The PDK used here is IHP SG13G2 with a modified .lib file: the timing, capacitance and power values were changed, while the .lef, .gds and wire RC files are unchanged. All results below are for the modified .lib, and differ from what the original PDK gives.

`config.mk`:
```
export PLATFORM = ihp-sg13g2
export DESIGN_NAME = pipe_hazard_ctrl
export DESIGN_NICKNAME = d
export VERILOG_FILES = /design/src/rtl/pipe_hazard_pkg.sv /design/src/rtl/pipe_hazard_ctrl_scoreboard.sv /design/src/rtl/pipe_hazard_ctrl.sv
export SDC_FILE = /design/constraint.sdc
export NUM_CORES = 1
export LEC_CHECK = 0
export BUFFER_PORTS_ARGS = -buffer_cell sg13g2_buf_2
export CORE_ASPECT_RATIO = 1.25
export CORE_MARGIN = 30
export CORE_UTILIZATION = 46
export CTS_CLUSTER_DIAMETER = 150
export DETAILED_ROUTE_END_ITERATION = 12
export LIB_FILES = /design/modified/sg13g2_stdcell_typ_1p20V_25C.lib
export PLACE_DENSITY = 0.66
export SYNTH_ARGS = -nofsm -noshare
export SYNTH_HDL_FRONTEND = slang
export SYNTH_HIERARCHICAL = 1
export SYNTH_SLANG_ARGS = --single-unit
```
`constraint.sdc`:
```
create_clock -name clk -period 5.55 [get_ports clk]
set_input_delay 0 -clock clk [delete_from_list [all_inputs] [get_ports clk]]
set_output_delay 0 -clock clk [all_outputs]
set_load 0.05 [all_outputs]
```
`src/rtl/pipe_hazard_pkg.sv`:
```
// Shared types for the pipeline hazard controller: halt-FSM encoding,
// in-flight counter width and the pipeline NOP.
package pipe_hazard_pkg;

    typedef enum logic [1:0] {
        ST_RUN    = 2'd0,
        ST_DRAIN  = 2'd1,
        ST_HALTED = 2'd2
    } hz_state_t;

    localparam int          OUT_W    = 3;
    localparam logic [31:0] NOP_INSN = 32'h00000033;

    // A simultaneous issue and completion leaves the count unchanged.
    function automatic logic [OUT_W-1:0] next_count(
        input logic [OUT_W-1:0] cnt,
        input logic             inc,
        input logic             dec
    );
        logic [OUT_W-1:0] res;
        res = cnt;
        if (inc && !dec) begin
            res = cnt + 1'b1;
        end else if (dec && !inc && cnt != '0) begin
            res = cnt - 1'b1;
        end
        return res;
    endfunction

endpackage

```
`src/rtl/pipe_hazard_ctrl_scoreboard.sv`:
```
// Per-register pending-load scoreboard and in-flight load counter;
// flags RAW, WAW and capacity hazards for the instruction in ID.
module hazard_scoreboard
    import pipe_hazard_pkg::*;
#(
    parameter int NREG    = 32,
    parameter int RIDX_W  = 5,
    parameter int MAX_OUT = 2
) (
    input  logic              clk,
    input  logic              rst,
    input  logic              chk_valid,
    input  logic [RIDX_W-1:0] rs1,
    input  logic [RIDX_W-1:0] rs2,
    input  logic              use_rs1,
    input  logic              use_rs2,
    input  logic [RIDX_W-1:0] rd,
    input  logic              is_load,
    input  logic              set_en,
    input  logic [RIDX_W-1:0] set_idx,
    input  logic              clr_en,
    input  logic [RIDX_W-1:0] clr_idx,
    output logic              raw,
    output logic              waw,
    output logic              full,
    output logic [OUT_W-1:0]  count
);

    logic [NREG-1:0] pend;
    logic            rs1_hit;
    logic            rs2_hit;
    logic            clr_hit;

    assign rs1_hit = use_rs1 & pend[rs1] & (rs1 != '0);
    assign rs2_hit = use_rs2 & pend[rs2] & (rs2 != '0);

    assign raw  = chk_valid & (rs1_hit | rs2_hit);
    assign waw  = chk_valid & is_load & pend[rd] & (rd != '0);
    assign full = chk_valid & is_load & (count == OUT_W'(MAX_OUT));

    // x0 loads are counted but never marked, so their completion must still count down.
    assign clr_hit = clr_en & ((clr_idx == '0) | pend[clr_idx]);

    always_ff @(posedge clk or posedge rst) begin
        if (rst) begin
            pend  <= '0;
            count <= '0;
        end else begin
            if (set_en && set_idx != '0) begin
                pend[set_idx] <= 1'b1;
            end
            if (clr_hit) begin
                pend[clr_idx] <= 1'b0;
            end
            count <= next_count(count, set_en, clr_hit);
        end
    end

endmodule

```
`src/rtl/pipe_hazard_ctrl.sv`:
```
// Pipeline hazard controller: load scoreboard, stall/flush control and
// halt-drain FSM. HAZ_PERF_CNT_EN adds stall/flush/raw event counters.
module pipe_hazard_ctrl
    import pipe_hazard_pkg::*;
#(
    parameter int NREG      = 32,
    parameter int RIDX_W    = 5,
    parameter int MAX_OUT   = 2,
    parameter int DRAIN_CYC = 3
) (
    input  logic              clk,
    input  logic              rst,
    input  logic              id_valid,
    input  logic [RIDX_W-1:0] id_rs1,
    input  logic [RIDX_W-1:0] id_rs2,
    input  logic              id_use_rs1,
    input  logic              id_use_rs2,
    input  logic [RIDX_W-1:0] id_rd,
    input  logic              id_is_load,
    input  logic              id_halt,
    input  logic              ex_br_taken,
    input  logic              ld_done,
    input  logic [RIDX_W-1:0] ld_done_rd,
    input  logic              resume,
    output logic              pc_en,
    output logic              if_id_en,
    output logic              id_ex_bubble,
    output logic              flush_if_id,
    output logic              halted,
    output logic [OUT_W-1:0]  outstanding
`ifdef HAZ_PERF_CNT_EN
    ,
    output logic [31:0]       stall_cnt,
    output logic [31:0]       flush_cnt,
    output logic [31:0]       raw_cnt
`endif
);

    localparam int DW = (DRAIN_CYC > 0) ? $clog2(DRAIN_CYC + 1) : 1;

    hz_state_t   state;
    logic [DW-1:0] drain_cnt;
    logic        raw;
    logic        waw;
    logic        full;
    logic        stall;
    logic        issue;
    logic        in_run;

    hazard_scoreboard #(
        .NREG    (NREG),
        .RIDX_W  (RIDX_W),
        .MAX_OUT (MAX_OUT)
    ) u_sb (
        .clk       (clk),
        .rst       (rst),
        .chk_valid (id_valid),
        .rs1       (id_rs1),
        .rs2       (id_rs2),
        .use_rs1   (id_use_rs1),
        .use_rs2   (id_use_rs2),
        .rd        (id_rd),
        .is_load   (id_is_load),
        .set_en    (issue & id_is_load),
        .set_idx   (id_rd),
        .clr_en    (ld_done),
        .clr_idx   (ld_done_rd),
        .raw       (raw),
        .waw       (waw),
        .full      (full),
        .count     (outstanding)
    );

    assign in_run = (state == ST_RUN);
    assign stall  = raw | waw | full;
    assign issue  = id_valid & ~stall & ~ex_br_taken & in_run;
    assign halted = (state == ST_HALTED);

    // Outside RUN the front end is frozen and redirects are ignored.
    always_comb begin
        pc_en        = 1'b1;
        if_id_en     = 1'b1;
        id_ex_bubble = 1'b0;
        flush_if_id  = 1'b0;
        priority case (1'b1)
            !in_run: begin
                pc_en        = 1'b0;
                if_id_en     = 1'b0;
                id_ex_bubble = 1'b1;
            end
            ex_br_taken: begin
                flush_if_id  = 1'b1;
                id_ex_bubble = 1'b1;
            end
            stall: begin
                pc_en        = 1'b0;
                if_id_en     = 1'b0;
                id_ex_bubble = 1'b1;
            end
            default: ;
        endcase
    end

    always_ff @(posedge clk or posedge rst) begin
        if (rst) begin
            state     <= ST_RUN;
            drain_cnt <= '0;
        end else begin
            unique case (state)
                ST_RUN: begin
                    if (issue && id_halt) begin
                        state     <= ST_DRAIN;
                        drain_cnt <= DW'(DRAIN_CYC);
                    end
                end
                ST_DRAIN: begin
                    if (drain_cnt != '0) begin
                        drain_cnt <= drain_cnt - 1'b1;
                    end else if (outstanding == '0) begin
                        state <= ST_HALTED;
                    end
                end
                ST_HALTED: begin
                    if (resume) begin
                        state <= ST_RUN;
                    end
                end
                default: state <= ST_RUN;
            endcase
        end
    end

`ifdef HAZ_PERF_CNT_EN
    always_ff @(posedge clk or posedge rst) begin
        if (rst) begin
            stall_cnt <= '0;
            flush_cnt <= '0;
            raw_cnt   <= '0;
        end else begin
            if (in_run && stall && !ex_br_taken) begin
                stall_cnt <= stall_cnt + 32'd1;
            end
            if (ex_br_taken) begin
                flush_cnt <= flush_cnt + 32'd1;
            end
            if (raw) begin
                raw_cnt <= raw_cnt + 32'd1;
            end
        end
    end
`endif

endmodule
```
`ihp-sg13g2_excerpts/config.mk`:
```
# From ihp-sg13g2/config.mk (excerpt)
# The design's config.mk overrides what is set with ?=.
export DONT_USE_CELLS += \
sg13g2_lgcp_1 \
sg13g2_sighold \
sg13g2_slgcp_1 \
sg13g2_dfrbp_2
export MIN_ROUTING_LAYER    ?= Metal2
export MAX_ROUTING_LAYER    ?= Metal5
```
`ihp-sg13g2_excerpts/tech.lef`:
```
# From ihp-sg13g2/lef/sg13g2_tech.lef (excerpt)
LAYER Metal1
  TYPE ROUTING ;
  DIRECTION HORIZONTAL ;
  PITCH 0.42 ;
  WIDTH 0.16 ;
END Metal1
LAYER Metal2
  TYPE ROUTING ;
  DIRECTION VERTICAL ;
  PITCH 0.48 ;
  WIDTH 0.20 ;
END Metal2
LAYER Metal3
  TYPE ROUTING ;
  DIRECTION HORIZONTAL ;
  PITCH 0.42 ;
  WIDTH 0.20 ;
END Metal3
LAYER Metal4
  TYPE ROUTING ;
  DIRECTION VERTICAL ;
  PITCH 0.48 ;
  WIDTH 0.20 ;
END Metal4
LAYER Metal5
  TYPE ROUTING ;
  DIRECTION HORIZONTAL ;
  PITCH 0.42 ;
  WIDTH 0.20 ;
END Metal5
# From ihp-sg13g2/lef/sg13g2_stdcell.lef (excerpt)
SITE CoreSite
  CLASS CORE ;
  SIZE 0.48 BY 3.78 ;
END CoreSite
```
`ihp-sg13g2_excerpts/setRC.tcl`:
```
# From ihp-sg13g2/setRC.tcl (excerpt)
# Resistance in kohm and capacitance in pF, per um of wire. Final timing uses extracted values instead.
set_layer_rc -layer Metal2 -resistance 2.53519E-03 -capacitance 1.69121E-04
set_layer_rc -layer Metal3 -resistance 1.54329E-03 -capacitance 1.82832E-04
set_layer_rc -layer Metal4 -resistance 6.31424E-04 -capacitance 1.66454E-04
set_layer_rc -layer Metal5 -resistance 6.84051E-04 -capacitance 8.57431E-05
set_wire_rc -signal -resistance 2.07259E-03 -capacitance 1.73072E-04
set_wire_rc -clock -resistance 2.48603E-03 -capacitance 1.44812E-04
```
`ihp-sg13g2_excerpts/modified/cells.lib`:
```
/* Modified .lib (not the original IHP SG13G2 values) */
/* Excerpt of the modified library that the flow read. Cells: for some kinds of gate, the type with
   the most instances after synthesis of run 1. It also covers part of the worst setup path after
   layout of run 1. Delay tables are given for some arcs of that path, cut to the rows and columns
   near its slews and loads. Where several tables fit an arc's edges, the slowest sets its delay;
   tables that set no delay on this path are left out. Further tables are examples, with their first
   few index points only. Everything else is left out. */
/* /design/modified/sg13g2_stdcell_typ_1p20V_25C.lib (modified) */
library (sg13g2_stdcell_typ_1p20V_25C) {
  delay_model : table_lookup;
  capacitive_load_unit (1,pf);
  leakage_power_unit : "1pW";
  time_unit : "1ns";
  voltage_unit : "1V";
  nom_voltage : 1.2;
  power_lut_template (POWER_7x7ds1) {
    variable_1 : input_transition_time;
    variable_2 : total_output_net_capacitance;
  }
  lu_table_template (TIMING_DELAY_7x7ds1) {
    variable_1 : input_net_transition;
    variable_2 : total_output_net_capacitance;
  }
  power_lut_template (passive_POWER_7x1ds1) {
    variable_1 : input_transition_time;
  }
  cell (sg13g2_a21oi_1) {
    area : 9.072;
    cell_leakage_power : 89.2921;
    pin (Y) {
      direction : "output";
      function : "!((A1*A2)+B1)";
      timing () {
        related_pin : "B1";
        timing_sense : negative_unate;
        timing_type : combinational;
        when : "(A1 * !A2)";
        cell_rise (TIMING_DELAY_7x7ds1) {
          index_1 ("0.0186, 0.0966, 0.174");
          index_2 ("0.001, 0.0234, 0.039");
          values ( \
            "0.0424817, 0.170767, 0.257722", \
            "0.0686152, 0.204594, 0.291787", \
            "0.0845403, 0.236854, 0.324956" \
          );
        }
      }
      internal_power () {
        related_pin : "B1";
        rise_power (POWER_7x7ds1) {
          index_1 ("0.0186, 0.0966, 0.174");
          index_2 ("0.001, 0.0234, 0.039");
          values ( \
            "0.00273393, 0.0032794, 0.00322908", \
            "0.00266146, 0.00297601, 0.00303457", \
            "0.0028492, 0.00288269, 0.00295523" \
          );
        }
      }
    }
    pin (A1) {
      direction : "input";
      capacitance : 0.00310434;
    }
    pin (A2) {
      direction : "input";
      capacitance : 0.00314097;
    }
    pin (B1) {
      direction : "input";
      capacitance : 0.00296464;
    }
  }
  cell (sg13g2_and2_1) {
    area : 9.072;
    cell_leakage_power : 96.327;
    pin (X) {
      direction : "output";
      function : "(A*B)";
    }
    pin (A) {
      direction : "input";
      capacitance : 0.00320363;
    }
    pin (B) {
      direction : "input";
      capacitance : 0.00319551;
    }
  }
  cell (sg13g2_and4_1) {
    area : 14.5152;
    pin (X) {
      direction : "output";
      function : "(A*B*C*D)";
      timing () {
        related_pin : "C";
        timing_sense : positive_unate;
        timing_type : combinational;
        cell_rise (TIMING_DELAY_7x7ds1) {
          index_1 ("0.0966, 0.174, 0.3294");
          index_2 ("0.039, 0.0648");
          values ( \
            "0.436463, 0.544312", \
            "0.470505, 0.578819", \
            "0.526351, 0.635157" \
          );
        }
      }
    }
    pin (A) {
      direction : "input";
      capacitance : 0.00298591;
    }
    pin (B) {
      direction : "input";
      capacitance : 0.0031447;
    }
    pin (C) {
      direction : "input";
      capacitance : 0.0031389;
    }
    pin (D) {
      direction : "input";
      capacitance : 0.00314893;
    }
  }
  cell (sg13g2_buf_1) {
    area : 7.2576;
    cell_leakage_power : 45.23;
    pin (X) {
      direction : "output";
      function : "A";
      timing () {
        related_pin : "A";
        timing_sense : positive_unate;
        timing_type : combinational;
        cell_rise (TIMING_DELAY_7x7ds1) {
          index_1 ("0.0186, 0.0966, 0.174");
          index_2 ("0.001, 0.0234");
          values ( \
            "0.0467188, 0.108396", \
            "0.0779958, 0.140274", \
            "0.0975607, 0.160532" \
          );
        }
      }
    }
    pin (A) {
      direction : "input";
      capacitance : 0.00287451;
    }
  }
  cell (sg13g2_dfrbpq_1) {
    area : 48.9888;
    cell_leakage_power : 326.73;
    pin (Q) {
      direction : "output";
      function : "IQ";
      timing () {
        related_pin : "CLK";
        timing_sense : non_unate;
        timing_type : rising_edge;
        cell_fall (TIMING_DELAY_7x7ds1) {
          index_1 ("0.0186, 0.0966");
          index_2 ("0.0234, 0.039");
          values ( \
            "0.242577, 0.282728", \
            "0.286349, 0.326659" \
          );
        }
      }
    }
    pin (CLK) {
      direction : "input";
      capacitance : 0.00354519;
      internal_power () {
        rise_power (passive_POWER_7x1ds1) {
          index_1 ("0.0186, 0.0966");
          values ( \
            "0.00950025, 0.00916803" \
          );
        }
      }
    }
    pin (D) {
      direction : "input";
      capacitance : 0.00181711;
    }
    pin (RESET_B) {
      direction : "input";
      capacitance : 0.00651092;
    }
    ff (IQ,IQN) {
      clear : "RESET_B'";
      clocked_on : "CLK";
      next_state : "D";
    }
  }
  cell (sg13g2_inv_1) {
    area : 5.4432;
    cell_leakage_power : 39.692;
    pin (Y) {
      direction : "output";
      function : "!(A)";
      timing () {
        related_pin : "A";
        timing_sense : negative_unate;
        timing_type : combinational;
        cell_rise (TIMING_DELAY_7x7ds1) {
          index_1 ("0.0186, 0.0966, 0.174");
          index_2 ("0.001, 0.0234");
          values ( \
            "0.0189195, 0.0781051", \
            "0.0366467, 0.117189", \
            "0.0455026, 0.148148" \
          );
        }
      }
    }
    pin (A) {
      direction : "input";
      capacitance : 0.0030395;
    }
  }
  cell (sg13g2_mux2_1) {
    area : 18.144;
    pin (X) {
      direction : "output";
      function : "(!S*A0)+(S*A1)";
      timing () {
        related_pin : "A0";
        timing_sense : positive_unate;
        timing_type : combinational;
        cell_fall (TIMING_DELAY_7x7ds1) {
          index_1 ("0.0186, 0.0966, 0.174, 0.3294");
          index_2 ("0.001, 0.0234, 0.039");
          values ( \
            "0.115651, 0.204223, 0.248821", \
            "0.153252, 0.243122, 0.287942", \
            "0.181738, 0.274307, 0.31948", \
            "0.224239, 0.32297, 0.369188" \
          );
        }
      }
    }
    pin (A0) {
      direction : "input";
      capacitance : 0.00336447;
    }
    pin (A1) {
      direction : "input";
      capacitance : 0.00349038;
    }
    pin (S) {
      direction : "input";
      capacitance : 0.00611088;
    }
  }
  cell (sg13g2_mux4_1) {
    area : 38.1024;
    cell_leakage_power : 367.33;
    pin (X) {
      direction : "output";
      function : "(A0*(!S0*!S1))+(A1*(S0*!S1))+(A2*(!S0*S1))+(A3*(S0*S1))";
      internal_power () {
        related_pin : "S1";
        rise_power (POWER_7x7ds1) {
          index_1 ("0.0186, 0.0966, 0.174");
          index_2 ("0.001, 0.0234, 0.039");
          values ( \
            "0.00550299, 0.0057244, 0.00575821", \
            "0.0057201, 0.00598828, 0.00600589", \
            "0.00592135, 0.00612418, 0.00617746" \
          );
        }
      }
    }
    pin (A0) {
      direction : "input";
      capacitance : 0.0033667;
    }
    pin (A1) {
      direction : "input";
      capacitance : 0.00333929;
    }
    pin (A2) {
      direction : "input";
      capacitance : 0.00336507;
    }
    pin (A3) {
      direction : "input";
      capacitance : 0.0034398;
    }
    pin (S0) {
      direction : "input";
      capacitance : 0.00998102;
    }
    pin (S1) {
      direction : "input";
      capacitance : 0.00607184;
    }
  }
  cell (sg13g2_nand2_1) {
    area : 7.2576;
    cell_leakage_power : 40.6228;
    pin (Y) {
      direction : "output";
      function : "!(A*B)";
      timing () {
        related_pin : "B";
        timing_sense : negative_unate;
        timing_type : combinational;
        cell_rise (TIMING_DELAY_7x7ds1) {
          index_1 ("0.0186, 0.0966, 0.174");
          index_2 ("0.001, 0.0234");
          values ( \
            "0.0248904, 0.0848228", \
            "0.0491024, 0.125465", \
            "0.0619816, 0.158014" \
          );
        }
      }
    }
    pin (A) {
      direction : "input";
      capacitance : 0.0032611;
    }
    pin (B) {
      direction : "input";
      capacitance : 0.00336528;
    }
  }
  cell (sg13g2_nor2b_1) {
    area : 9.072;
    cell_leakage_power : 96.3909;
    pin (Y) {
      direction : "output";
      function : "!(A+!B_N)";
    }
    pin (A) {
      direction : "input";
      capacitance : 0.00371282;
    }
    pin (B_N) {
      direction : "input";
      capacitance : 0.00287773;
    }
  }
  cell (sg13g2_nor3_1) {
    area : 9.072;
    pin (Y) {
      direction : "output";
      function : "!(A+B+C)";
      timing () {
        related_pin : "C";
        timing_sense : negative_unate;
        timing_type : combinational;
        cell_rise (TIMING_DELAY_7x7ds1) {
          index_1 ("0.174, 0.3294");
          index_2 ("0.001, 0.0234");
          values ( \
            "0.0800101, 0.261987", \
            "0.0991269, 0.311633" \
          );
        }
      }
    }
    pin (A) {
      direction : "input";
      capacitance : 0.00382394;
    }
    pin (B) {
      direction : "input";
      capacitance : 0.00383827;
    }
    pin (C) {
      direction : "input";
      capacitance : 0.00368143;
    }
  }
  cell (sg13g2_o21ai_1) {
    area : 9.072;
    cell_leakage_power : 89.9144;
    pin (Y) {
      direction : "output";
      function : "!((A1+A2)*B1)";
      timing () {
        related_pin : "B1";
        timing_sense : negative_unate;
        timing_type : combinational;
        when : "(!A1 * A2)";
        cell_fall (TIMING_DELAY_7x7ds1) {
          index_1 ("0.0186, 0.0966");
          index_2 ("0.001, 0.0234");
          values ( \
            "0.0448828, 0.184369", \
            "0.0754385, 0.24241" \
          );
        }
      }
    }
    pin (A1) {
      direction : "input";
      capacitance : 0.00350641;
    }
    pin (A2) {
      direction : "input";
      capacitance : 0.00347422;
    }
    pin (B1) {
      direction : "input";
      capacitance : 0.00333802;
    }
  }
  cell (sg13g2_xnor2_1) {
    area : 14.5152;
    cell_leakage_power : 132.442;
    pin (Y) {
      direction : "output";
      function : "!(A^B)";
      timing () {
        related_pin : "A";
        timing_sense : non_unate;
        timing_type : combinational;
        cell_rise (TIMING_DELAY_7x7ds1) {
          index_1 ("0.0186, 0.0966");
          index_2 ("0.001, 0.0234, 0.039");
          values ( \
            "0.0582038, 0.199464, 0.295691", \
            "0.0876734, 0.233884, 0.330501" \
          );
        }
      }
    }
    pin (A) {
      direction : "input";
      capacitance : 0.00646506;
    }
    pin (B) {
      direction : "input";
      capacitance : 0.00585156;
    }
  }
}
```
(results with the modified .lib)
* The excerpt's cells in the synthesized netlist of run 1
** Cells by type
- a21oi_1 :: number 68, area 616.9 um2
- dfrbpq_1 :: number 38, area 1861.6 um2
- mux4_1 :: number 29, area 1105.0 um2
- mux2_1 :: number 17, area 308.4 um2
- nor2b_1 :: number 15, area 136.1 um2
- inv_1 :: number 11, area 59.9 um2
- buf_1 :: number 10, area 72.6 um2
- nand2_1 :: number 10, area 72.6 um2
- and2_1 :: number 9, area 81.6 um2
- nor3_1 :: number 7, area 63.5 um2
- o21ai_1 :: number 6, area 54.4 um2
- and4_1 :: number 1, area 14.5 um2
- xnor2_1 :: number 1, area 14.5 um2
- types not in the excerpt (16) :: number 59, area 667.5 um2
- total :: number 281, area 5129.1 um2

* Worst setup path after layout of run 1, arc by arc
Extracted parasitics: loads include the wires, and delays are computed at the effective capacitance, not at the whole load.
** Launch
- Kind :: register to register
- Clock arrival at the launching flip-flop :: 0.2289 ns
** Arcs
- dfrbpq_1 :: arc CLK -> Q, edge in and out rise -> fall, input wire delay 0.0000 ns, input transition 0.0450 ns, load capacitance 0.0318 pF, cell delay 0.2785 ns
- mux2_1 :: arc A0 -> X, edge in and out fall -> fall, input wire delay 0.0006 ns, input transition 0.1192 ns, load capacitance 0.0038 pF, cell delay 0.1728 ns
- nand2_1 :: arc B -> Y, edge in and out fall -> rise, input wire delay 0.0000 ns, input transition 0.0467 ns, load capacitance 0.0049 pF, cell delay 0.0451 ns
- o21ai_1 :: arc B1 -> Y, edge in and out rise -> fall, input wire delay 0.0000 ns, input transition 0.0354 ns, load capacitance 0.0045 pF, cell delay 0.0740 ns
- mux4_1 :: arc A0 -> X, edge in and out fall -> fall, input wire delay 0.0000 ns, input transition 0.1106 ns, load capacitance 0.0092 pF, cell delay 0.2683 ns
- mux2_1 :: arc A0 -> X, edge in and out fall -> fall, input wire delay 0.0001 ns, input transition 0.0671 ns, load capacitance 0.0038 pF, cell delay 0.1500 ns
- a22oi_1 :: arc A2 -> Y, edge in and out fall -> rise, input wire delay 0.0000 ns, input transition 0.0448 ns, load capacitance 0.0047 pF, cell delay 0.0894 ns
- nor2b_1 :: arc A -> Y, edge in and out rise -> fall, input wire delay 0.0000 ns, input transition 0.0795 ns, load capacitance 0.0122 pF, cell delay 0.0613 ns
- nor3_2 :: arc B -> Y, edge in and out fall -> rise, input wire delay 0.0001 ns, input transition 0.0455 ns, load capacitance 0.0176 pF, cell delay 0.1229 ns
- and4_1 :: arc C -> X, edge in and out rise -> rise, input wire delay 0.0001 ns, input transition 0.1193 ns, load capacitance 0.0412 pF, cell delay 0.4552 ns
- nand2_1 :: arc A -> Y, edge in and out rise -> fall, input wire delay 0.0003 ns, input transition 0.2691 ns, load capacitance 0.0256 pF, cell delay 0.2311 ns
- nor3_1 :: arc C -> Y, edge in and out fall -> rise, input wire delay 0.0003 ns, input transition 0.1809 ns, load capacitance 0.0185 pF, cell delay 0.2238 ns
- a21oi_1 :: arc A2 -> Y, edge in and out rise -> fall, input wire delay 0.0004 ns, input transition 0.2258 ns, load capacitance 0.0039 pF, cell delay 0.1116 ns
- a21oi_1 :: arc B1 -> Y, edge in and out fall -> rise, input wire delay 0.0000 ns, input transition 0.0935 ns, load capacitance 0.0031 pF, cell delay 0.0803 ns
** At the end point
- Arrival time :: 2.5954 ns
- Data required time :: 5.6303 ns
- Slack :: 3.0349 ns

(results with the modified .lib)
==> results of run 1 <==
## power breakdown
part | switching [uW] | internal, uW
combinational | 137 | 98.4
clock | 74.2 | 49.2
sequential | 55.2 | 385
total | 267 | 533
## synthesized netlist by cell type, types with 3 or more instances
cell type | n | area (um^2)
sg13g2_a22oi_1 | 6 | 65.1
sg13g2_nor3_1 | 7 | 63.5
sg13g2_nand3_1 | 5 | 45.4
sg13g2_nor3_2 | 5 | 81.6
sg13g2_a21o_1 | 4 | 50.8
sg13g2_mux2_1 | 17 | 308
sg13g2_a221oi_1 | 3 | 43.5
sg13g2_nor2_1 | 14 | 102
sg13g2_inv_1 | 11 | 59.9
sg13g2_dfrbpq_1 | 38 | 1860
sg13g2_buf_1 | 10 | 72.6
sg13g2_nand2_1 | 10 | 72.6
sg13g2_mux4_1 | 29 | 1100
sg13g2_a21oi_1 | 68 | 617
sg13g2_nand2b_1 | 7 | 63.5
sg13g2_and2_1 | 9 | 81.6
sg13g2_o21ai_1 | 6 | 54.4
sg13g2_nand4_1 | 4 | 43.5
sg13g2_nor2b_1 | 15 | 136
sg13g2_nor4_1 | 4 | 43.5
## cell type report
class	instances	area (um^2)	area share [%]
multi-input cells	218	3040	54.3
flip-flops and latches	38	1860	33.2
repair buffers	55	494	8.80
clock buffers	11	149	2.65
inverters	11	59.9	1.07
## worst max-delay path: stages (launching register included)
cell and delay, ns:
sg13g2_dfrbpq_1 0.28, sg13g2_mux2_1 0.17, sg13g2_nand2_1 0.05, sg13g2_o21ai_1 0.07
sg13g2_mux4_1 0.27, sg13g2_mux2_1 0.15, sg13g2_a22oi_1 0.09, sg13g2_nor2b_1 0.06
sg13g2_nor3_2 0.12, sg13g2_and4_1 0.46, sg13g2_nand2_1 0.23, sg13g2_nor3_1 0.22
sg13g2_a21oi_1 0.11, sg13g2_a21oi_1 0.08
## how the worst max path moves through the flow
stage                               to  cells past startpoint                   start
2_1_floorplan   u_sb/pend[9]$_DFF_PP0_                     14               id_rs1[1]
3_3_place_gp   u_sb/pend[11]$_DFF_PP0_                     13               id_rs1[0]
3_5_place_dp   u_sb/pend[11]$_DFF_PP0_                     13               id_rs1[0]
4_1_cts        u_sb/pend[11]$_DFF_PP0_                     13  u_sb/pend[1]$_DFF_PP0_
5_1_grt        u_sb/pend[11]$_DFF_PP0_                     13  u_sb/pend[1]$_DFF_PP0_
6_report       u_sb/pend[11]$_DFF_PP0_                     13  u_sb/pend[1]$_DFF_PP0_
## cells by family (layout without fill, tap and decap cells)
| logic type | Yosys count | after routing |
|---|---|---|
| AND/OR/NAND/NOR | 84 | 84 |
| buffers and inverters | 25 | 77 |
| multiplexers | 46 | 46 |
| flip-flops | 38 | 38 |
| AO/OA/AOI/OAI | 87 | 87 |
| XOR/XNOR | 1 | 1 |
## registers in the layout, indices dropped and copies added (netlist names)
register / count
u_sb/count: 3
state: 2
u_sb/pend: 31
drain_cnt: 2
## repair_timing
action	4_1_cts	5_1_grt
gates resized for setup	0	0
hold buffers	3	0
endpoints found under the hold margin	2	0
## stage by stage
stage	setup slack, ns	hold slack, ns	total power, uW
after floorplan	3.36	0.110	607
after global placement	3.01	0.186	672
after detailed placement	2.99	0.188	675
after CTS	3.06	0.0300	801
after global routing	2.87	0.0374	836
final	3.03	0.0415	800
## metal layers
metal / vias to the layer above / routed length (um) / global-route usage [%]
Metal5: - / 58 / 0
Metal4: 4 / 708 / 0.654
Metal3: 111 / 5700 / 9.65
Metal2: 1301 / 5870 / 15.0
Metal1: 1233 / - / -
==> Implementation_results.wiki, run 1 <==
{| class="wikitable"
! Metric !! Value
|-
| Number of antenna repair diodes || 0
|-
| Wire length of the first global-routing pass || 18.4 mm
|-
| Initial antenna violation count || 0
|-
| Num CTS Buffers || 9
|-
| Flip-flop and latch count after synthesis || 38
|-
| Tap cells || 0
|-
| Number of global-route vias before repair || approximately 2600
|-
| Maximum number of pins on one net before global-route repair || 9
|-
| Average routed wire per standard cell || 37.0 um
|-
| HPWL reported at the end of detailed placement || around 9.6 mm
|-
| Setup repair after global routing missed its margin || false
|-
| Main combinational cell family by area after synthesis || multiplexers
|-
| Number of iterations in the first detailed-routing pass || 4
|-
| Pins over their fanout limit || 0
|-
| Total Routing Usage GR || between 6 and 7%
|-
| Total global routing overflow || 0
|-
| Critical path launch point type || flip-flop
|-
| Share of synthesized area occupied by flip-flops and latches || 36.3%
|-
| Area Growth Syn to Fin || 9.30%
|-
| Hold Path Stages || 3
|-
| Placed Instance Area || approximately 5400 um^2
|-
| Detailed-route via count || approximately 2600
|-
| VDD IR max || 0.000961 V
|-
| CORE AREA || 11000 um^2
|-
| Maximum fanout along the worst path || 8
|-
| Final hold violations || 0
|-
| Capturing point of the worst reg2reg path || u_sb/pend[11]$_DFF_PP0_
|-
| Worst endpoint required time || 5.63 ns
|-
| Net count after synthesis || between 300 and 400
|-
| Post-synthesis simple-gate area fraction || 15.3%
|-
| Overall routed net length || around 12 mm
|-
| Ratio of final minimum period to clock period || 45.3%
|-
| Latest clock arrival within the worst-skew pair || between 0.2 and 0.25 ns
|-
| Post-synthesis instance total || 281
|-
| Synth cell types || 29
|-
| Commonest non-fill, non-tap cell in the layout || sg13g2_a21oi_1
|-
| Count of antenna-violating nets left after detailed routing || 0
|-
| Leakage power summed over all cells || 0.236 uW
|-
| Worst reg2reg path startpoint || u_sb/pend[1]$_DFF_PP0_
|-
| Compound-gate portion of the synthesized area || 16.2%
|-
| Signal arrival time at the worst endpoint || 2.60 ns
|-
| Y dimension of the die || 178 um
|-
| PwrDens || 143 nW/um^2
|-
| Setup violators final || 0
|-
| Post-Route Skew || slightly below 0.01 ns
|-
| Setup_tns || 0 ns
|-
| Synthesized area per cell || 18.3 um^2
|-
| Status || finished, final reports clean
|-
| Nets || approximately 360
|-
| Top_reg_cell synth || sg13g2_dfrbpq_1
|-
| Final period demand of the worst path || 2.52 ns
|-
| Initial DRC Count || approximately 270
|-
| Cell chosen for the clock root || sg13g2_buf_4
|-
| Clock-pin slew on the worst setup and hold paths || 0.05 ns
|-
| Relative slew slack || between 80 and 90%
|-
| Tightest Pin Transition || 0.403 ns
|-
| Fraction of synthesized area in multiplexers || between 20% and 30%
|-
| Post-route DRC || 0
|-
| Standard-cell rows || 31
|-
| Cell count after placement || 319
|-
| Starting utilization of the core area || 46.5%
|-
| Setup slack, reg-to-reg || a little over 3 ns
|-
| Number of warnings reported in the yosys synthesis log || 4
|-
| Post-synth design cell area || 5130 um^2
|-
| Number of buffers on the longest clock path || 2
|-
| Clock tree from TritonCTS || built
|-
| Worst reg-to-reg path cell count || 13
|-
| Die Span X || 154 um
|-
| Final standard cell count with taps included and fillers excluded || 333
|-
| Worst min-delay path endpoint || drain_cnt[1]$_DFFE_PP0P_
|-
| Worst Hold Launch || id_valid
|-
| Share of final-layout standard cells stronger than drive strength 1 || 16.5%
|-
| Worst Path Class, Setup || flip-flop to flip-flop
|-
| Gpl congestion || 0.547
|-
| Final Slew Violations || 0
|-
| Average vias per placed instance || a little under 8
|-
| I/O pins || 38
|-
| Xor and xnor area share after synthesis || 0.283%
|-
| Reported max-cap violation count || 0
|-
| Worst Hold Class || primary input to flip-flop
|-
| CTS sink cnt || 38
|-
| Post-CTS setup repair buffer count || 0
|-
| Port-buffer cells || 37
|-
| CP Capture Type || flip-flop
|-
| Share of the core filled with cells || 50.9%
|-
| Leading cell types in the layout, fill and taps excluded || sg13g2_a21oi_1, sg13g2_buf_2, sg13g2_dfrbpq_1
|-
| H-tree depth reported by CTS || 3
|-
| Total die area || 27500 um^2
|-
| Final Instance Area || 5610 um^2
|-
| Number of fill cells || 623
|-
| Highest Clock Rate || 398 MHz
|}
Note: power is estimated with default switching activity, not from simulation.
==> run 2: changes to the inputs <==
- clock period: 5.55 -> 2.32 ns (I/O delays scaled with it)
(results with the modified .lib)
==> run 2 against run 1 <==
Effect of this change: total power increased by 140%; critical path depth fell by 2; sequential share of layout area fell by 0.26 points; setup slack worse by 2.9 ns; clock power grew 140%; largest power group unchanged; combinational power is 140% higher; wire length is 1.8% lower; core utilization is 0.40 points higher; global-route usage is essentially flat; first-iteration DRC count is 37% lower; die area is the same; sequential power grew 140%.
==> Implementation_results.wiki, run 2 (synthesis gave the netlist of run 1 again) <==
{| class="wikitable"
! Metric !! Value
|-
| Port-buffer cells || 37
|-
| Worst reg-to-reg path cell count || 11
|-
| Capturing point of the worst reg2reg path || u_sb/count[2]$_DFFE_PP0P_
|-
| Latest clock arrival within the worst-skew pair || 0.23 ns
|-
| Signal arrival time at the worst endpoint || 2.27 ns
|-
| Tightest Pin Transition || 0.387 ns
|-
| Post-Route Skew || ~0.0074 ns
|-
| Count of antenna-violating nets left after detailed routing || 0
|-
| Critical path launch point type || flip-flop
|-
| Leading cell types in the layout, fill and taps excluded || sg13g2_a21oi_1, sg13g2_buf_2, sg13g2_dfrbpq_1
|-
| CTS sink cnt || 38
|-
| Flip-flop count of the largest register, all copies and words added || 31
|-
| Clock tree from TritonCTS || built
|-
| Highest Clock Rate || 460 MHz
|-
| Number of fill cells || roughly 620
|-
| Total Routing Usage GR || under 10%
|-
| Area taken by multi-input logic gates || 3070 um^2
|-
| Y dimension of the die || 178 um
|-
| Metal4 WL post-DR || approximately 900 um
|-
| Leakage power summed over all cells || 0.232 uW
|-
| CP Capture Type || flip-flop
|-
| Number of global-route vias before repair || 2597
|-
| Ratio of final minimum period to clock period || 93.6%
|-
| Worst Hold Launch || id_valid
|-
| Worst Hold Class || primary input to flip-flop
|-
| Share of final-layout standard cells stronger than drive strength 1 || 18.2%
|-
| Initial DRC Count || 172
|-
| Hold Path Stages || 3
|-
| Nets || 365
|-
| WL Metal2 || 5.81 mm
|-
| Relative slew slack || 84.6%
|-
| VDD IR max || 0.00217 V
|-
| Average vias per placed instance || 7.54
|-
| Number of antenna repair diodes || 0
|-
| Commonest non-fill, non-tap cell in the layout || sg13g2_a21oi_1
|-
| Tap cells || 0
|-
| Average routed wire per standard cell || 36.1 um
|-
| I/O pins || 38
|-
| HPWL reported at the end of detailed placement || approximately 9.7 mm
|-
| Placed Instance Area || 5420 um^2
|-
| Area of all sequential standard cells || around 1900 um^2
|-
| Cell chosen for the clock root || sg13g2_buf_4
|-
| Num CTS Buffers || 9
|-
| Number of iterations in the first detailed-routing pass || 4
|-
| Reported max-cap violation count || 0
|-
| Final Instance Area || ~5700 um^2
|-
| Maximum number of pins on one net before global-route repair || 9
|-
| Number of buffers on the longest clock path || 2
|-
| Total global routing overflow || 0
|-
| Final Slew Violations || 0
|-
| Amount of wire on Metal3 after detailed routing || 5.40 mm
|-
| Final hold violations || 0
|-
| Final period demand of the worst path || 2.17 ns
|-
| Post-route DRC || 0
|-
| Biggest regs || u_sb/pend: 31 flops, u_sb/count: 3 flops
|-
| PwrDens || 337 nW/um^2
|-
| Post-CTS setup repair buffer count || 0
|-
| Area Growth Syn to Fin || 10.2%
|-
| Standard-cell rows || 31
|-
| Die Span X || 154 um
|-
| Worst reg2reg path startpoint || u_sb/pend[21]$_DFF_PP0_
|-
| Worst min-delay path endpoint || drain_cnt[1]$_DFFE_PP0P_
|-
| CORE AREA || 11000 um^2
|-
| Setup violators final || 0
|-
| Most flop-heavy register || u_sb/pend
|-
| Power after layout || 1910 uW
|-
| Setup repair after global routing missed its margin || true
|-
| Worst Path Class, Setup || flip-flop to flip-flop
|-
| Setup slack, reg-to-reg || 0.15 ns
|-
| Clock-pin slew on the worst setup and hold paths || 0.05 ns
|-
| H-tree depth reported by CTS || 3
|-
| Worst endpoint required time || 2.42 ns
|-
| Wire length of the first global-routing pass || roughly 18 mm
|-
| Maximum fanout along the worst path || 6
|-
| Gpl congestion || between 0.5 and 0.6
|-
| Detailed-route via count || 2525
|-
| Pins over their fanout limit || 0
|-
| Overall routed net length || 12.1 mm
|-
| Total die area || 27500 um^2
|-
| Initial antenna violation count || 0
|-
| Starting utilization of the core area || a little under half
|-
| Status || finished, final reports clean
|}
[run 2: repair_timing]
item                                    in CTS  in global routing
endpoints found under the setup margin       0                 27
gates resized for setup                      0                  6
hold buffers                                 3                  0
hold endpoints to repair                     3                  0
[run 2: how the worst max path moves through the flow]
stage,startpoint,endpoint,slack [ns]
6_report,u_sb/pend[21]$_DFF_PP0_,u_sb/count[2]$_DFFE_PP0P_,0.15
5_1_grt,u_sb/pend[23]$_DFF_PP0_,u_sb/pend[20]$_DFF_PP0_,-0.006
4_1_cts,u_sb/pend[19]$_DFF_PP0_,u_sb/pend[2]$_DFF_PP0_,0.08
3_5_place_dp,u_sb/pend[19]$_DFF_PP0_,u_sb/pend[2]$_DFF_PP0_,0.09
3_3_place_gp,u_sb/pend[1]$_DFF_PP0_,u_sb/pend[1]$_DFF_PP0_,0.13
2_1_floorplan,id_rs1[1],u_sb/pend[9]$_DFF_PP0_,0.13
[run 2: per-layer routing]
| layer | track usage, % | vias up | share of wire, % |
|---|---|---|---|
| Metal5 | 0 | - | 0.066 |
| Metal4 | 0.687 | 2 | 7.3 |
| Metal3 | 9.62 | 120 | 45 |
| Metal2 | 15.2 | 1161 | 48 |
| Metal1 | - | 1242 | - |
[run 2: cell type report]
| type | count | share of cell area (%) |
|---|---|---|
| Clock buffer | 11 | 2.63 |
| Inverter | 11 | 1.06 |
| Multi-Input combinational cell | 218 | 54.4 |
| Sequential cell | 38 | 32.9 |
| Timing Repair Buffer | 57 | 8.99 |
[run 2: power breakdown]
group	total (uW)	internal, uW	switching, uW
logic	571	236	335
registers	1040	922	118
clock network	294	118	176
[run 2: critical path, stage by stage (launching register included)]
cell and delay [ns]:
sg13g2_dfrbpq_1 0.25, sg13g2_mux4_1 0.28, sg13g2_mux4_1 0.25, sg13g2_mux2_1 0.14
sg13g2_a22oi_1 0.09, sg13g2_nor2b_1 0.06, sg13g2_nor3_2 0.12, sg13g2_and4_2 0.33
sg13g2_buf_1 0.16, sg13g2_nand3_1 0.09, sg13g2_mux2_1 0.15, sg13g2_and2_1 0.11
[run 2: per-stage QoR]
| stage | setup WS [ns] | setup TNS (ns) | hold WS [ns] | std cells | util (%) |
|---|---|---|---|---|---|
| 2_1_floorplan | 0.125 | 0 | 0.110 | 281 | - |
| 4_1_cts | 0.0831 | 0 | 0.00774 | 335 | 51.0 |
| 5_1_grt | -0.00608 | -0.0114 | 0.00653 | 335 | 51.3 |
| 3_5_place_dp | 0.0937 | 0 | 0.192 | 321 | 49.2 |
| 3_3_place_gp | 0.128 | 0 | 0.185 | 321 | 49.2 |
| 6_report | 0.148 | 0 | 0.0331 | 335 | 51.3 |
==> run 3: changes to the inputs <==
- ABC_AREA: default -> 1
- PLACE_DENSITY: 0.66 -> default
(results with the modified .lib)
==> run 3 against run 2 <==
Effect of this change: setup slack better by 0.047 ns; design area is 15% higher; core utilization is 0.11 points lower; synthesized cell count is 83% higher; global-route usage is 1.4 points higher; via count is 53% higher; count of clock-buffer cells in the layout stayed put; wire length is 42% higher; fmax is 2.2% higher; die area is 11% higher; largest power group unchanged.
==> Implementation_results.wiki, run 3 <==
{| class="wikitable"
! Metric !! Value
|-
| Average routed wire per standard cell || 29.5 um
|-
| Leakage power summed over all cells || 0.255 uW
|-
| Standard-cell rows || 33
|-
| Flip-flop count of the largest register, all copies and words added || 31
|-
| Relative slew slack || 83.9%
|-
| Post-synth top area share || 31.0%
|-
| CTS sink cnt || 38
|-
| CP Capture Type || flip-flop
|-
| Clock tree from TritonCTS || built
|-
| Post-synthesis instance total || 515
|-
| Number of iterations in the first detailed-routing pass || 5
|-
| Max incr delay on CP || a little under 0.3 ns
|-
| Total die area || just over 30000 um^2
|-
| Status || finished, final reports clean
|-
| Die Span X || 162 um
|-
| Wire length of the first global-routing pass || 25.7 mm
|-
| Clock share of power || 14.4%
|-
| Power after layout || 2110 uW
|-
| H-tree depth reported by CTS || 3
|-
| Main area contributors after synthesis || sg13g2_dfrbpq_1, sg13g2_nand2_1, sg13g2_nor2_1, sg13g2_a21oi_1, sg13g2_inv_1
|-
| Pins over their fanout limit || 0
|-
| WL Metal2 || 8.54 mm
|-
| Initial DRC Count || 433
|-
| Post-Route Skew || 0.00609 ns
|-
| Reported max-cap violation count || 0
|-
| Worst Path Class, Setup || flip-flop to flip-flop
|-
| Maximum number of pins on one net before global-route repair || 9
|-
| Overall routed net length || 17.2 mm
|-
| Starting utilization of the core area || 47.4%
|-
| Setup_tns || 0 ns
|-
| Switching Fraction || 39.2%
|-
| Clock-pin slew on the worst setup and hold paths || 0.05 ns
|-
| Y dimension of the die || around 190 um
|-
| Num CTS Buffers || 9
|-
| Final hold violations || 0
|-
| Critical path launch point type || flip-flop
|-
| Latest clock arrival within the worst-skew pair || 0.23 ns
|-
| Final Instance Area || 6490 um^2
|-
| Detailed-route via count || 3859
|-
| Highest Clock Rate || 471 MHz
|-
| Register share of total power || 50.9%
|-
| Tap cells || 0
|-
| Total global routing overflow || 0
|-
| Tightest Pin Transition || 0.404 ns
|-
| Number of warnings reported in the yosys synthesis log || 4
|-
| Library cell contributing the largest single delay on the critical path || sg13g2_nor3_1
|-
| Leading cell types in the layout, fill and taps excluded || sg13g2_nand2_1, sg13g2_nor2_1, sg13g2_inv_1
|-
| Maximum fanout along the worst path || 4
|-
| Psw || 829 uW
|-
| Placed Instance Area || 6290 um^2
|-
| Port-buffer cells || 37
|-
| Share of final-layout standard cells stronger than drive strength 1 || 13.4%
|-
| Net count after synthesis || 545
|-
| Post-synth design cell area || 6010 um^2
|-
| Kind of cell adding the most delay to the critical path || simple AND/OR/NAND/NOR gates
|-
| Cell breakdown of the critical path || inv_1 -> o21ai_1 -> nand2_1 -> nand3_1 -> nand2_1 -> a21oi_1 -> nor2_1 -> nor2b_1 -> nand2_1 -> a21oi_1 -> nor3_2 -> nand3_1 -> nor3_2 -> nand2_1 -> nor3_1 -> nand2_1 -> a22oi_1
|-
| WP buf/inv || 1
|-
| Commonest cells in the netlist || sg13g2_nand2_1, sg13g2_nor2_1, sg13g2_inv_1, sg13g2_a21oi_1, sg13g2_dfrbpq_1
|-
| Number of antenna repair diodes || 0
|-
| Flip-flop and latch count after synthesis || 38
|-
| Synthesized area per cell || 11.7 um^2
|-
| Share of the core filled with cells || 51.1%
|-
| Cell chosen for the clock root || sg13g2_buf_4
|-
| Gpl congestion || 0.519
|-
| PwrDens || 326 nW/um^2
|-
| Biggest regs || u_sb/pend: 31 flops, u_sb/count: 3 flops
|-
| Library cell with the largest summed area after synthesis || sg13g2_dfrbpq_1
|-
| I/O pins || 38
|-
| Final Slew Violations || 0
|-
| Metal4 WL post-DR || between 2 and 2.5 mm
|-
| Amount of wire on Metal3 after detailed routing || between 6 and 7 mm
|-
| Total Routing Usage GR || 7.61%
|-
| Nets || 612
|-
| Area Growth Syn to Fin || 7.97%
|-
| Signal arrival time at the worst endpoint || 2.20 ns
|-
| Critical path's most frequent cell || sg13g2_nand2_1
|-
| Post-route DRC || 0
|-
| HPWL reported at the end of detailed placement || 13.9 mm
|-
| Comb pwr share || 34.6%
|-
| Number of fill cells || 817
|-
| Area of all sequential standard cells || between 1500 and 2000 um^2
|-
| Most flop-heavy register || u_sb/pend
|-
| CORE AREA || 12700 um^2
|-
| VDD IR max || a little under 0.005 V
|-
| Number of buffers on the longest clock path || 2
|-
| Cell with the most instances after synthesis || sg13g2_nand2_1
|-
| Worst Hold Class || primary input to flip-flop
|-
| Initial antenna violation count || 0
|-
| Worst endpoint required time || around 2.4 ns
|-
| Area taken by multi-input logic gates || 3480 um^2
|-
| Synth cell types || 28
|-
| Top_reg_cell synth || sg13g2_dfrbpq_1
|-
| Average vias per placed instance || 6.63
|-
| Ratio of final minimum period to clock period || 91.6%
|-
| Share of synthesized area occupied by flip-flops and latches || 31.0%
|-
| Count of antenna-violating nets left after detailed routing || 0
|-
| Setup violators final || 0
|-
| Pint || between 1000 and 1500 uW
|-
| Commonest non-fill, non-tap cell in the layout || sg13g2_nand2_1
|-
| Setup repair after global routing missed its margin || false
|-
| Number of global-route vias before repair || 3600
|-
| Final period demand of the worst path || roughly 2.1 ns
|}
## run 3: changes by cell type in the layout (fill, tap and decap cells not counted), moves of 17 or more
cell            before  now
sg13g2_nand2_1       9   92
sg13g2_nor2_1       13   76
sg13g2_inv_1        11   68
sg13g2_mux4_1       29    0
sg13g2_nand3_1       5   34
sg13g2_o21ai_1       6   31
sg13g2_a22oi_1       6   27
sg13g2_a21oi_1      68   48
sg13g2_mux2_1       17    0
## run 3: area by class of cell
class                           instances  share of cell area [%]
Multi-Input combinational cell        391                    53.5
Sequential cell                        38                    28.7
Timing Repair Buffer                   71                    9.11
Clock buffer                           11                    2.29
Inverter                               71                    6.37
## run 3: cells by family (layout without fill, tap and decap cells)
family	after synthesis	after routing	share of synthesized area (%)
DFF	38	38	31.0
xor gates and xnor gates	1	1	0.241
buffers and inverters	86	153	11.8
and+or+nand+nor	273	273	37.6
AOI/OAI and AO/OA	117	117	19.3
## run 3: through the flow
| step | setup slack (ns) | hold WS [ns] | cells |
|---|---|---|---|
| detailed placement | 0.0592 | 0.216 | 570 |
| floorplan | 0.190 | 0.149 | 515 |
| CTS | 0.0472 | 0.00443 | 582 |
| finish | 0.195 | 0.0192 | 582 |
| global route | 0.00755 | 0.00868 | 582 |
| global placement | 0.130 | 0.214 | 570 |
## run 3: power groups by stage
stage / logic [uW] / clock network, uW / registers (uW)
global route: 800 / 337 / 1100
global placement: 719 / 0 / 1080
floorplan: 489 / 0 / 1080
detailed placement: 723 / 0 / 1090
finish: 732 / 305 / 1080
CTS: 726 / 312 / 1080
## run 3: routing by layer
metal / global-route usage (%) / share of wire [%]
Metal5: 0 / 0.29
Metal4: 1.19 / 12
Metal3: 10.2 / 38
Metal2: 20.2 / 50
## run 3: worst paths after layout
check | startpoint | to | slack, ns | depth (start not counted)
max | u_sb/pend[16]$_DFF_PP0_ | u_sb/pend[30]$_DFF_PP0_ | 0.20 | 17
max in group asynchronous | rst | u_sb/pend[13]$_DFF_PP0_ | 1.54 | 4
min reg2reg | u_sb/pend[15]$_DFF_PP0_ | u_sb/pend[15]$_DFF_PP0_ | 0.40 | 2
min | id_halt | drain_cnt[1]$_DFFE_PP0P_ | 0.02 | 5
min in group asynchronous | rst | drain_cnt[1]$_DFFE_PP0P_ | 0.09 | 2
max reg2reg | u_sb/pend[16]$_DFF_PP0_ | u_sb/pend[30]$_DFF_PP0_ | 0.20 | 17
## run 3: repair_timing
action | in CTS | in global routing
resized for setup | 0 | 5
hold buffers | 1 | 0
endpoints found under the setup margin | 0 | 27
endpoints found under the hold margin | 1 | 0
setup buffers | 0 | 0
## run 3: worst reg2reg max path, delay by kind of cell, from the launching register on
| kind | cells | stage delay [ns] |
|---|---|---|
| AO/OA/AOI/OAI | 4 | 0.37 |
| buffers and inverters | 1 | 0.10 |
| flip-flops | 1 | 0.26 |
| AND/OR/NAND/NOR | 12 | 1.24 |
